## config.mk

```make
export PLATFORM = ihp-sg13g2
export DESIGN_NAME = move_sequence_decoder
export DESIGN_NICKNAME = d
export VERILOG_FILES = /design/src/rtl/move_sequence_decoder.sv
export SDC_FILE = /design/constraint.sdc
export NUM_CORES = 1
export LEC_CHECK = 0
export BUFFER_PORTS_ARGS = -buffer_cell sg13g2_buf_2
export CAP_MARGIN = 25
export CORE_UTILIZATION = 40
export DETAILED_ROUTE_END_ITERATION = 8
export GPL_TIMING_DRIVEN = 0
export SKIP_LAST_GASP = 1
export SLEW_MARGIN = 20
export SYNTH_ARGS = -nofsm -noshare
export SYNTH_HDL_FRONTEND = slang
export SYNTH_SLANG_ARGS = --single-unit
```

## constraint.sdc

```tcl
create_clock -name CLK -period 3.2 [get_ports CLK]
set_clock_uncertainty 0.05 [all_clocks]
set_input_delay 0.48 -clock CLK [delete_from_list [all_inputs] [get_ports CLK]]
set_output_delay 0.48 -clock CLK [all_outputs]
set_load 0.02 [all_outputs]
```

## src/rtl/move_sequence_decoder.sv

```systemverilog
// move_sequence_decoder
// Turns debounced direction/punch press pulses into fighter move events.
// Keeps a 3-deep history of direction tokens. The history expires after
// WINDOW idle cycles. Each punch produces one registered PUNCH, FIREBALL
// or UPPERCUT event.
// Optional feature macro: MOVE_SEQUENCE_DECODER_UPPERCUT_EN. When it is
// defined, the decoder recognises FWD, DOWN, FWD, PUNCH as an UPPERCUT.
module move_sequence_decoder #(
  parameter int unsigned WINDOW = 20_000_000,
  parameter int unsigned WIN_W  = 25
) (
  input  logic       CLK,
  input  logic       RESET,
  input  logic       DPB_UP,
  input  logic       DPB_DOWN,
  input  logic       DPB_LEFT,
  input  logic       DPB_RIGHT,
  input  logic       DPB_PUNCH,
  input  logic       FACING,
  output logic       MOVE_VALID,
  output logic [1:0] MOVE_CODE
);

  typedef enum logic [1:0] {
    TOK_DOWN = 2'b00,
    TOK_FWD  = 2'b01,
    TOK_BACK = 2'b10,
    TOK_UP   = 2'b11
  } tok_t;

  typedef enum logic [1:0] {
    MV_NONE     = 2'b00,
    MV_PUNCH    = 2'b01,
    MV_FIREBALL = 2'b10,
    MV_UPPERCUT = 2'b11
  } move_t;

  // Expiry fires on the edge that closes cycle t+WINDOW. At that point GAP
  // still reads WINDOW-1, so a press in that same cycle still sees the history.
  localparam logic [WIN_W-1:0] GAP_LAST = WIN_W'(WINDOW - 1);
  localparam logic [WIN_W-1:0] GAP_MAX  = WIN_W'(WINDOW);
  localparam logic [WIN_W-1:0] GAP_ONE  = WIN_W'(1);

  tok_t             h0, h1, h2;
  logic [1:0]       hcnt;
  logic [WIN_W-1:0] gap;

  tok_t             h0_n, h1_n, h2_n;
  logic [1:0]       hcnt_n;
  logic [WIN_W-1:0] gap_n;

  logic             tok_valid;
  tok_t             tok;
  logic             fwd_btn, back_btn;

  logic [1:0]       eval_cnt;
  logic             fb_hit, uc_hit;
  move_t            move_n;

  // Form at most one direction token per cycle: DOWN > FWD > BACK > UP
  always_comb begin
    fwd_btn   = FACING ? DPB_RIGHT : DPB_LEFT;
    back_btn  = FACING ? DPB_LEFT  : DPB_RIGHT;
    tok_valid = 1'b1;
    tok       = TOK_DOWN;
    if (DPB_DOWN) begin
      tok = TOK_DOWN;
    end else if (fwd_btn) begin
      tok = TOK_FWD;
    end else if (back_btn) begin
      tok = TOK_BACK;
    end else if (DPB_UP) begin
      tok = TOK_UP;
    end else begin
      tok_valid = 1'b0;
    end
  end

  // Next history/gap state and punch classification against the updated history
  always_comb begin
    h0_n     = h0;
    h1_n     = h1;
    h2_n     = h2;
    hcnt_n   = hcnt;
    gap_n    = gap;
    eval_cnt = hcnt;

    if (tok_valid) begin
      h0_n     = tok;
      h1_n     = h0;
      h2_n     = h1;
      hcnt_n   = (hcnt == 2'd3) ? 2'd3 : hcnt + 2'd1;
      eval_cnt = hcnt_n;
      gap_n    = '0;
    end else if (hcnt != 2'd0) begin
      if (gap == GAP_LAST) begin
        hcnt_n = 2'd0;
      end
      gap_n = (gap == GAP_MAX) ? gap : gap + GAP_ONE;
    end

    // The same-cycle token has already been appended. Expiry on this edge
    // must not hide the history from a punch arriving in the final cycle,
    // so the evaluation uses eval_cnt rather than hcnt_n.
    fb_hit = (eval_cnt >= 2'd2) && (h0_n == TOK_FWD) && (h1_n == TOK_DOWN);
`ifdef MOVE_SEQUENCE_DECODER_UPPERCUT_EN
    uc_hit = (eval_cnt == 2'd3) && fb_hit && (h2_n == TOK_FWD);
`else
    uc_hit = 1'b0;
`endif

    if (uc_hit) begin
      move_n = MV_UPPERCUT;
    end else if (fb_hit) begin
      move_n = MV_FIREBALL;
    end else begin
      move_n = MV_PUNCH;
    end

    if (DPB_PUNCH) begin
      hcnt_n = 2'd0;
      gap_n  = '0;
    end
  end

  // History, fill count and gap counter registers
  always_ff @(posedge CLK or negedge RESET) begin
    if (!RESET) begin
      h0   <= TOK_DOWN;
      h1   <= TOK_DOWN;
      h2   <= TOK_DOWN;
      hcnt <= 2'd0;
      gap  <= '0;
    end else begin
      h0   <= h0_n;
      h1   <= h1_n;
      h2   <= h2_n;
      hcnt <= hcnt_n;
      gap  <= gap_n;
    end
  end

  // Registered one-cycle move event; the code reads 00 whenever no event is present
  always_ff @(posedge CLK or negedge RESET) begin
    if (!RESET) begin
      MOVE_VALID <= 1'b0;
      MOVE_CODE  <= MV_NONE;
    end else begin
      MOVE_VALID <= DPB_PUNCH;
      MOVE_CODE  <= DPB_PUNCH ? move_n : MV_NONE;
    end
  end

endmodule

```

**Word-level counts from Yosys, hierarchy flattened**

Cells that the tools add are included.

- Flip-flop bits (word level): 34
- Output and inout port bits: 3
- Logic and storage cells: 46

- Add/sub/neg operators: 2
- Order comparisons: 1
- Equality and inequality tests: 5
- Mux-type cells: 24
- Reduce and logical (&&, ||, !) cells: 8

Operators by type and width:

| operator | number |
|---|---|
| $mux W25 | 4 |
| $eq A25 B25 Y1 const B | 2 |
| $mux W2 | 14 |
| $add A25 B1 Y25 const B | 1 |
| $mux W1 | 6 |
| $reduce_bool A3 Y1 | 2 |
| $reduce_and A2 Y1 | 2 |
| $ne A3 B3 Y1 const B | 1 |
| $add A2 B1 Y2 const B | 1 |
| $eq A2 B1 Y1 const B | 1 |
| $eq A2 B2 Y1 const B | 1 |
| $ge A2 B2 Y1 const B | 1 |
| $logic_and A1 B1 Y1 | 2 |
| $logic_not A2 Y1 | 1 |
| $reduce_bool A2 Y1 | 1 |

**Longest topological paths before layout**

Gate-level depths: netlist of the first run.

- Word-level depth: 10
- Gate-level depth with buffers: 6
- Depth with buffers taken out: 5

**Worst setup path after synthesis of the first run**

Ideal clock, no wire load.

- Kind: input to register
- Start: input port DPB_RIGHT
- End: register MOVE_CODE[1]
- Setup time: 118 ps
- Data arrival time: 1,269 ps
- Data required time: 3,032 ps
- Slack: 1,762 ps
- Cell stages on the path: 4
- Cell sequence: nor4_1 > mux2_1 > nor4_1 > and3_1

RTL lines:

| element | line | source |
|---|---|---|
| start, declared | 17 | `input logic DPB_RIGHT,` |
| $mux W1 | 63 | `back_btn = FACING ? DPB_LEFT : DPB_RIGHT;` |
| $mux W1 | 70 | `end else if (back_btn) begin` |
| $mux W1 * | 68 | `end else if (fwd_btn) begin` |
| $mux W1 * | 66 | `if (DPB_DOWN) begin` |
| $mux W2 * | 88 | `if (tok_valid) begin` |
| net h1_n[0] | 48 | `tok_t h0_n, h1_n, h2_n;` |
| $logic_not A2 Y1 * | 105 | `fb_hit = (eval_cnt >= 2'd2) && (h0_n == TOK_FWD) && (h1_n == TOK_DOWN);` |
| $logic_and A1 B1 Y1 * | 105 |  |
| $mux W2 * | 114 | `end else if (fb_hit) begin` |
| $mux W2 * | 150 | `MOVE_CODE <= DPB_PUNCH ? move_n : MV_NONE;` |
| end signal, assigned | 150 |  |
| end, declared | 21 | `output logic [1:0] MOVE_CODE` |

The timed path passes the listed nets; every way through them passes the cells marked *.
A chain may end at the register's enable or synchronous reset.

**Final worst setup path of the first run**

- Start: input port DPB_RIGHT
- End: register gap[17]

- Longest elaborated chain between the ends: 6

Ends and longest elaborated chain:

| element | line | source |
|---|---|---|
| $mux W1 | 63 |  |
| $mux W1 | 70 |  |
| $mux W1 * | 68 |  |
| $mux W1 * | 66 |  |
| $ne A3 B3 Y1 (no source line), or another cell as far along | - |  |
| $reduce_and A2 Y1 (no source line) / $mux W25 (equally long branches) | - |  |
| end signal, assigned | 139 | `gap <= gap_n;` |
| end, declared | 46 | `logic [WIN_W-1:0] gap;` |

Every way passes the cells marked *; elsewhere a longest branch is shown, timed or not.

==> summary.txt, run 1 <==
Status
  – Status: completed

Critical path
  – Reg2reg setup slack: 1.83 ns
  – Startpoint Class: input port
  – R2R depth: 6
  – Crit Reg-Reg Startpoint: gap[4]
  – Arrival time worst endpoint: 1.60 ns
  – Worst endpoint required time: 3.24 ns
  – Kind of critical path: input port to register
  – Endpoint class of the critical path: register
  – Critical-path maximum fanout: 8
  – R2r endpoint: gap[23]

Floorplan
  – Die ar.: 0.0149 mm2
  – # IOs: 11
  – Number of well taps: 0
  – Row count: 22
  – CORE AREA: 0.00719 mm2
  – Initial core utilization: 0.420
  – Die H: 122 um
  – Die X: 122 um

Place
  – Routability cong.: 0.520
  – Number of port buffers: 10
  – HPWL Detailed: 3540 um

Pwr
  – Worst vdd ir: 0.855 mV
  – Power density over cell area: 246 mW/mm2
  – Lkg Pwr: 250 nW

Detailed routing
  – Overall routed net length: 4600 um
  – Metal3 WL: 1950 um
  – Pre-antenna DRT Iters: 4
  – ANT nets after route: 0
  – Via density: 6.09
  – Detailed Route Iter0 Violations: 69
  – DRC viols: 0
  – Via count: 1236
  – Avg WL per Cell: 22.7 um
  – Metal4 Wirelength: 15 um
  – WL Metal2: 2640 um

Global routing
  – First-pass GRT wire length: 7930 um
  – Total gr overflow: 0
  – Initial antenna violation count: 0
  – Largest net degree at the start of global routing: 9
  – Vias in the first global route: 1310
  – Total GRT Usage: 0.0490

CTS
  – TritonCTS Buffers: 9
  – Later-pin clock latency in the skew report: 0.22 ns
  – Max Root-Sink Buffers: 2
  – Setup Fix Bufs, Post-CTS: 0
  – Clock Root Buffer: buf_4
  – CTS tree: built
  – Clk pin slew, worst setup/hold paths: 0.04 ns
  – H-tree depth: 3
  – PostCTS Resize Cnt: 0
  – # clock sinks: 34
  – Hold_buf cts: 0

Min path
  – Hold WC Path Type: register to register
  – Min-delay src: gap[21]
  – Endpoint, Worst Hold: gap[21]
  – Hold Path Depth: 2

Layout
  – Layout Nets: 207
  – Ant diodes: 0
  – Fraction of layout instances using a drive strength above 1: 0.118
  – Area Growth Syn to Fin: 10.3%
  – Commonest non-fill, non-tap cell in the layout: dfrbpq_1
  – Core Util, Final: 0.464
  – Most frequent cells in the layout: dfrbpq_1 (34), nor2_1 (32), inv_1 (14)

STA
  – Max_slew headroom: 0.847
  – Fin Hold WS: 0.279 ns
  – Fmax: 643 MHz
  – RSZ-0062 raised after global routing: no
  – Worst-margin pin slew: 0.383 ns
  – Fin Setup TNS: 0 ns
  – Finish-stage setup viols: 0
  – Final min period: 1.56 ns
  – Final Max Tran Viols: 0
  – Max-fanout violation count: 0
  – Hold Vio Cnt, Final: 0
  – Crit share post-route: 0.486

Logic synthesis
  – Mapped cell area: 0.00302 mm2
  – Synth unique cells: 26
  – Synth Net Count: 178
  – Syn_area_per_cell: 17.8 um2
  – Yosys warns: 1
  – Register area share after synthesis: 0.552
  – Synthesized instance count: 170
  – Yosys reg bits: 34

Flow run
  – Maxcap violations: 0
-- stage by stage --
step | worst slack, ns | cell area [um2] | std cells | total power [mW]
final | 1.64 | 3330 | 203 | 0.819
after detailed placement | 1.39 | 3170 | 188 | 0.618
after floorplan | 1.76 | 3020 | 170 | 0.603
after global placement | 1.56 | 3110 | 180 | 0.615
after CTS | 1.63 | 3330 | 203 | 0.826
after global routing | 1.52 | 3330 | 203 | 0.849
-- worst max-delay path by stage --
stage	start	to
floorplan	DPB_RIGHT	MOVE_CODE[1]
global placement	DPB_RIGHT	gap[16]
detailed placement	DPB_RIGHT	gap[11]
CTS	DPB_RIGHT	gap[2]
global route	DPB_LEFT	gap[16]
finish	DPB_RIGHT	gap[17]
-- cell type report --
class | instances | area, um2
sequential | 34 | 1670
timing repair buffer | 18 | 149
buffer | 3 | 23.6
fill | 431 | 3850
clock buffer | 9 | 131
clock inverter | 6 | 32.7
inverter | 8 | 43.5
multi-input combinational | 125 | 1290
-- logic make-up (layout without fill, tap and decap cells) --
| kind of cell | count (synthesis) | in the layout | synth area share |
|---|---|---|---|
| xor gates and xnor gates | 23 | 23 | 0.111 |
| DFF | 34 | 34 | 0.552 |
| AOI/OAI and AO/OA | 8 | 8 | 0.0240 |
| and+or+nand+nor | 91 | 91 | 0.273 |
| muxes | 3 | 3 | 0.0180 |
| buffers and inverters | 11 | 44 | 0.0222 |
-- synth_stat cells --
cell      number  area (um2)
a21oi_1        5        45.4
and2_1         3        27.2
and3_1         3        38.1
buf_1          2        14.5
buf_2          1        9.07
dfrbpq_1      34        1670
inv_1          8        43.5
mux2_1         3        54.4
nand2_1       10        72.6
nand2_2        1        10.9
nand2b_1       1        9.07
nand3_1        6        54.4
nand4_1        8        87.1
nor2_1        32         232
nor2_2         1        10.9
nor2b_1        1        9.07
nor3_1        10        90.7
nor4_1        10         109
nor4_2         1        21.8
o21ai_1        3        27.2
or2_1          1        9.07
or3_1          1        12.7
or4_1          1        14.5
or4_2          1        16.3
xnor2_1       13         189
xor2_1        10         145
-- routing by layer --
metal | up-vias | part of all wire | global-route usage
Metal5 | - | 0 | 0
Metal3 | 10 | 0.42 | 0.0759
Metal1 | 674 | - | -
Metal2 | 552 | 0.57 | 0.126
Metal4 | 0 | 0.0033 | 0
-- worst max-delay path, cell delays in order --
cell     delay (ns)
buf_2          0.08
nor4_1         0.35
nand2_1        0.31
buf_1          0.15
buf_1          0.15
nor2_1         0.08
-- report_power, final --
group	switching, mW	total (mW)	internal (mW)
Clock	0.0994	0.208	0.108
Sequential	0.00239	0.584	0.581
Combinational	0.0177	0.0273	0.00960
-- registers in the layout, summed over array words and instances, names as in the netlist --
register,count
MOVE_CODE,2
h0,2
MOVE_VALID,1
h1,2
hcnt,2
gap,25
Note: power is estimated with default switching activity, not from simulation.
==> run 2: changes to the inputs <==
==> constraint.sdc (replaced) <==
create_clock -name CLK -period 1.3 [get_ports CLK]
set_clock_uncertainty 0.05 [all_clocks]
set_input_delay 0.195 -clock CLK [delete_from_list [all_inputs] [get_ports CLK]]
set_output_delay 0.195 -clock CLK [all_outputs]
set_load 0.02 [all_outputs]
==> summary.txt, run 2 (synthesis results as in run 1) <==
STA
  – RSZ-0062 raised after global routing: yes
  – Worst-margin pin slew: 0.249 ns
  – Fmax: 812 MHz
  – Fin Hold WS: 0.0434 ns
  – Final Max Tran Viols: 0
  – Hold Vio Cnt, Final: 0
  – Max-fanout violation count: 0
  – Max_slew headroom: 0.901
  – Crit share post-route: 0.947
  – Finish-stage setup viols: 0
  – Final min period: 1.23 ns
  – Setup WS post-layout: 0.0692 ns
  – Fin Setup TNS: 0 ns

CTS
  – # clock sinks: 34
  – Clk pin slew, worst setup/hold paths: 0.04 ns
  – Clock Root Buffer: buf_4
  – Max Root-Sink Buffers: 2
  – H-tree depth: 3
  – TritonCTS Buffers: 9
  – Later-pin clock latency in the skew report: 0.22 ns
  – CTS tree: built

Detailed routing
  – Overall routed net length: 4740 um
  – ANT nets after route: 0
  – DRC viols: 0
  – Via density: 5.93
  – Detailed Route Iter0 Violations: 70
  – Avg WL per Cell: 22.2 um
  – Via count: 1269
  – Metal4 Wirelength: 36 um
  – WL Metal2: 2710 um
  – Pre-antenna DRT Iters: 4
  – Metal3 WL: 1990 um

Critical path
  – R2r endpoint: gap[17]
  – Startpoint Class: register
  – CP Buf/Inv Count: 0
  – Kind of critical path: register to register
  – Largest stage delay on the critical path: 0.38 ns
  – Endpoint class of the critical path: register
  – Reg2reg setup slack: 0.07 ns
  – Crit path capture: gap[17]
  – Crit-path leading delay family: simple AND/OR/NAND/NOR gates
  – Crit Reg-Reg Startpoint: gap[6]
  – Worst endpoint required time: 1.35 ns
  – WP depth: 5
  – Critical path's slowest cell: or4_2
  – Crit path from: gap[6]
  – Critical-path maximum fanout: 8
  – R2R depth: 5
  – Arrival time worst endpoint: 1.28 ns
  – CP Cell Sequence: nand4_1 -> or4_2 -> nor4_2 -> xnor2_1 -> nor2_1

Global routing
  – Total gr overflow: 0
  – Total GRT Usage: 0.0498
  – First-pass GRT wire length: 8060 um
  – Metal4 Usage GRT: 0
  – Initial antenna violation count: 0
  – Metal2 global-route usage: 0.129
  – GRT Max-Usage Layer: Metal2
  – Vias in the first global route: 1325
  – Metal3 Track Usage GR: 0.0761
  – Largest net degree at the start of global routing: 9

Layout
  – Layout Nets: 218
  – Area Growth Syn to Fin: 15.7%
  – Fillcell total: 421
  – Core Util, Final: 0.486
  – Biggest register: gap
  – Fin area: 0.00349 mm2
  – Fin cells: 214
  – Fraction of layout instances using a drive strength above 1: 0.168
  – Ant diodes: 0
  – Most frequent cells in the layout: nor2_1 (32), dfrbpq_1 (30), buf_1 (20)
  – Max reg flops: 25
  – Commonest non-fill, non-tap cell in the layout: nor2_1

Pwr
  – Worst vdd ir: 2.42 mV
  – Lkg Pwr: 243 nW
  – Power density over cell area: 578 mW/mm2
  – Total power: 2.02 mW

Floorplan
  – CORE AREA: 0.00719 mm2
  – Initial core utilization: 0.420
  – Die H: 122 um
  – Die ar.: 0.0149 mm2
  – Die X: 122 um
  – Number of well taps: 0
  – # IOs: 11
  – Row count: 22

Min path
  – Min-delay src: DPB_PUNCH
  – Hold WC Path Type: input port to register

Place
  – Routability cong.: 0.520
  – Pre-CTS setup slack: -0.224 ns
  – Placed Area: 0.00317 mm2
  – Placed Cells: 188
  – Number of port buffers: 10
  – HPWL Detailed: 3540 um

Flow run
  – Maxcap violations: 0

Status
  – Status: completed
==> run 2: cell count changes in the layout (fill, tap and decap cells not counted), sizes merged <==
cell / before / now
buf: 30 / 41
==> run 2: final cells by class <==
type,count,area (um2),area share
sequential,34,1670,0.479
buffer,2,14.5,0.00416
clock buffer,9,131,0.0374
multi-input combinational,125,1350,0.386
timing repair buffer,30,250,0.0717
clock inverter,6,32.7,0.00935
inverter,8,43.5,0.0125
==> run 2: metal layers <==
metal	part of all wire	vias up
Metal5	0	-
Metal4	0.0076	0
Metal2	0.57	561
Metal1	-	693
Metal3	0.42	15
==> run 2: worst min path at each step <==
stage,end,depth (start not counted)
4_1_cts,MOVE_VALID,1
3_5_place_dp,h1[1],1
5_1_grt,MOVE_VALID,1
6_report,MOVE_VALID,1
2_1_floorplan,MOVE_VALID,0
3_3_place_gp,h1[1],1
==> run 2: timing repair <==
item / in CTS / in global routing
hold buffers: 0 / 0
setup buffers: 4 / 8
pin swaps: 5 / 8
gates resized for setup: 6 / 7
setup endpoints to repair: 9 / 23
==> run 2: report_power, final <==
part	total [mW]	switching [mW]	internal [mW]
Sequential	1.44	0.00588	1.43
Combinational	0.0684	0.0445	0.0239
Clock	0.512	0.245	0.267
==> run 3: changes to the inputs <==
--- a/config.mk
+++ b/config.mk
@@ -10,6 +10,7 @@
 export CORE_UTILIZATION = 40
 export DETAILED_ROUTE_END_ITERATION = 8
 export GPL_TIMING_DRIVEN = 0
+export PLACE_DENSITY = 0.64
 export SKIP_LAST_GASP = 1
 export SLEW_MARGIN = 20
 export SYNTH_ARGS = -nofsm -noshare
==> summary.txt, run 3 (synthesis results as in run 1) <==
Floorplan
  – Die X: 122 um
  – Die H: 122 um
  – Die ar.: 0.0149 mm2
  – CORE AREA: 0.00719 mm2
  – Row count: 22
  – Number of well taps: 0
  – # IOs: 11
  – Initial core utilization: 0.420

Place
  – HPWL Detailed: 3410 um
  – Routability cong.: 0.495
  – Number of port buffers: 10

STA
  – Final Max Tran Viols: 0
  – Final min period: 1.24 ns
  – RSZ-0062 raised after global routing: yes
  – Finish-stage setup viols: 0
  – Max-fanout violation count: 0
  – Hold Vio Cnt, Final: 0
  – Fin Setup TNS: 0 ns
  – Fmax: 806 MHz
  – Crit share post-route: 0.955
  – Max_slew headroom: 0.844
  – Worst-margin pin slew: 0.391 ns

Detailed routing
  – Pre-antenna DRT Iters: 5
  – DRC viols: 0
  – ANT nets after route: 0
  – Via density: 6.24
  – Overall routed net length: 4850 um
  – Avg WL per Cell: 22.8 um
  – Via count: 1329
  – Detailed Route Iter0 Violations: 93

Critical path
  – Critical path's slowest cell: dfrbpq_1
  – Startpoint Class: register
  – Kind of critical path: register to register
  – Critical-path maximum fanout: 5
  – R2r endpoint: gap[23]
  – Crit path capture: gap[23]
  – Endpoint class of the critical path: register
  – Reg2reg setup slack: 0.06 ns
  – R2R depth: 6
  – Crit-path most repeated cell: nand4_1
  – Worst endpoint required time: 1.35 ns
  – Arrival time worst endpoint: 1.29 ns
  – Crit path from: gap[14]
  – CP Cell Sequence: nand4_1 -> buf_2 -> nor3_1 -> nand4_1 -> xor2_1 -> nor2_1
  – Largest stage delay on the critical path: 0.24 ns
  – Crit Reg-Reg Startpoint: gap[14]

Layout
  – Biggest register: gap
  – Fraction of layout instances using a drive strength above 1: 0.169
  – Layout Nets: 217
  – Commonest non-fill, non-tap cell in the layout: nor2_1
  – Ant diodes: 0
  – Most frequent cells in the layout: nor2_1 (32), dfrbpq_1 (31), buf_1 (17)
  – Area Growth Syn to Fin: 15.1%
  – Max reg flops: 25
  – Core Util, Final: 0.484

Global routing
  – Metal2 global-route usage: 0.127
  – Total GRT Usage: 0.0485
  – Metal3 Track Usage GR: 0.0736
  – GRT Max-Usage Layer: Metal2
  – Vias in the first global route: 1349
  – Largest net degree at the start of global routing: 9
  – Initial antenna violation count: 0
  – Total gr overflow: 0
  – Metal4 Usage GRT: 0
  – First-pass GRT wire length: 7820 um

CTS
  – TritonCTS Buffers: 9
  – # clock sinks: 34
  – Later-pin clock latency in the skew report: 0.22 ns
  – H-tree depth: 3
  – Clock Root Buffer: buf_4
  – CTS tree: built
  – Hold_buf cts: 0
  – Clk pin slew, worst setup/hold paths: 0.04 ns
  – Max Root-Sink Buffers: 2

Pwr
  – Worst vdd ir: 8.17 mV
  – Power density over cell area: 583 mW/mm2
  – Lkg Pwr: 248 nW

Min path
  – Hold WC Path Type: input port to register

Status
  – Status: completed

Flow run
  – Maxcap violations: 0
-- run 3: cell count changes in the layout (fill, tap and decap cells not counted), sizes merged --
cell | previous run | this run
buf | 41 | 40
-- run 3: worst min-delay path by stage --
stage / startpoint / end / cells after the start
final: DPB_PUNCH / MOVE_VALID / 1
after global routing: DPB_PUNCH / MOVE_VALID / 1
after floorplan: DPB_PUNCH / MOVE_VALID / 0
after CTS: DPB_PUNCH / MOVE_VALID / 1
after detailed placement: h1[0] / h1[0] / 1
after global placement: DPB_PUNCH / MOVE_VALID / 1
-- run 3: stage by stage --
stage / area (um2) / hold slack, ns / cells / setup slack, ns / power [mW]
floorplan: 3020 / 0.177 / 170 / 0.126 / 1.48
global placement: 3110 / 0.264 / 180 / -0.0765 / 1.51
detailed placement: 3170 / 0.266 / 188 / -0.211 / 1.52
CTS: 3350 / 0.0376 / 203 / -0.0162 / 2.03
global route: 3470 / 0.0286 / 213 / -0.0141 / 2.09
finish: 3470 / 0.0411 / 213 / 0.0587 / 2.03
-- run 3: per-layer routing --
metal   wire (um)  part of all wire  vias up
Metal1          -                 -      691
Metal2       2630              0.54      620
Metal3       2160              0.45       18
Metal4         59             0.012        0
Metal5          0                 0        -
-- run 3: cell type report --
type                            count  area, um2
Fill cell                         400       3710
Buffer                              2       14.5
Inverter                            8       43.5
Sequential cell                    34       1670
Clock inverter                      6       32.7
Timing Repair Buffer               29        247
Multi-Input combinational cell    125       1340
Clock buffer                        9        131
-- run 3: report_power, final --
| group | internal (mW) | total (mW) | switching (mW) |
|---|---|---|---|
| clock | 0.267 | 0.519 | 0.252 |
| combinational | 0.0236 | 0.0689 | 0.0453 |
| sequential | 1.43 | 1.44 | 0.00637 |
-- run 3: critical path: cells and delay by family (launching register included) --
| family | cells | cell delay, ns |
|---|---|---|
| xor+xnor | 1 | 0.13 |
| simple gates | 4 | 0.58 |
| buf+inv | 1 | 0.12 |
| flops | 1 | 0.24 |
-- run 3: repair_timing --
action | 4_1_cts | 5_1_grt
gates resized for setup | 4 | 7
pin swaps | 1 | 5
endpoints found under the setup margin | 9 | 24
setup buffers | 0 | 11
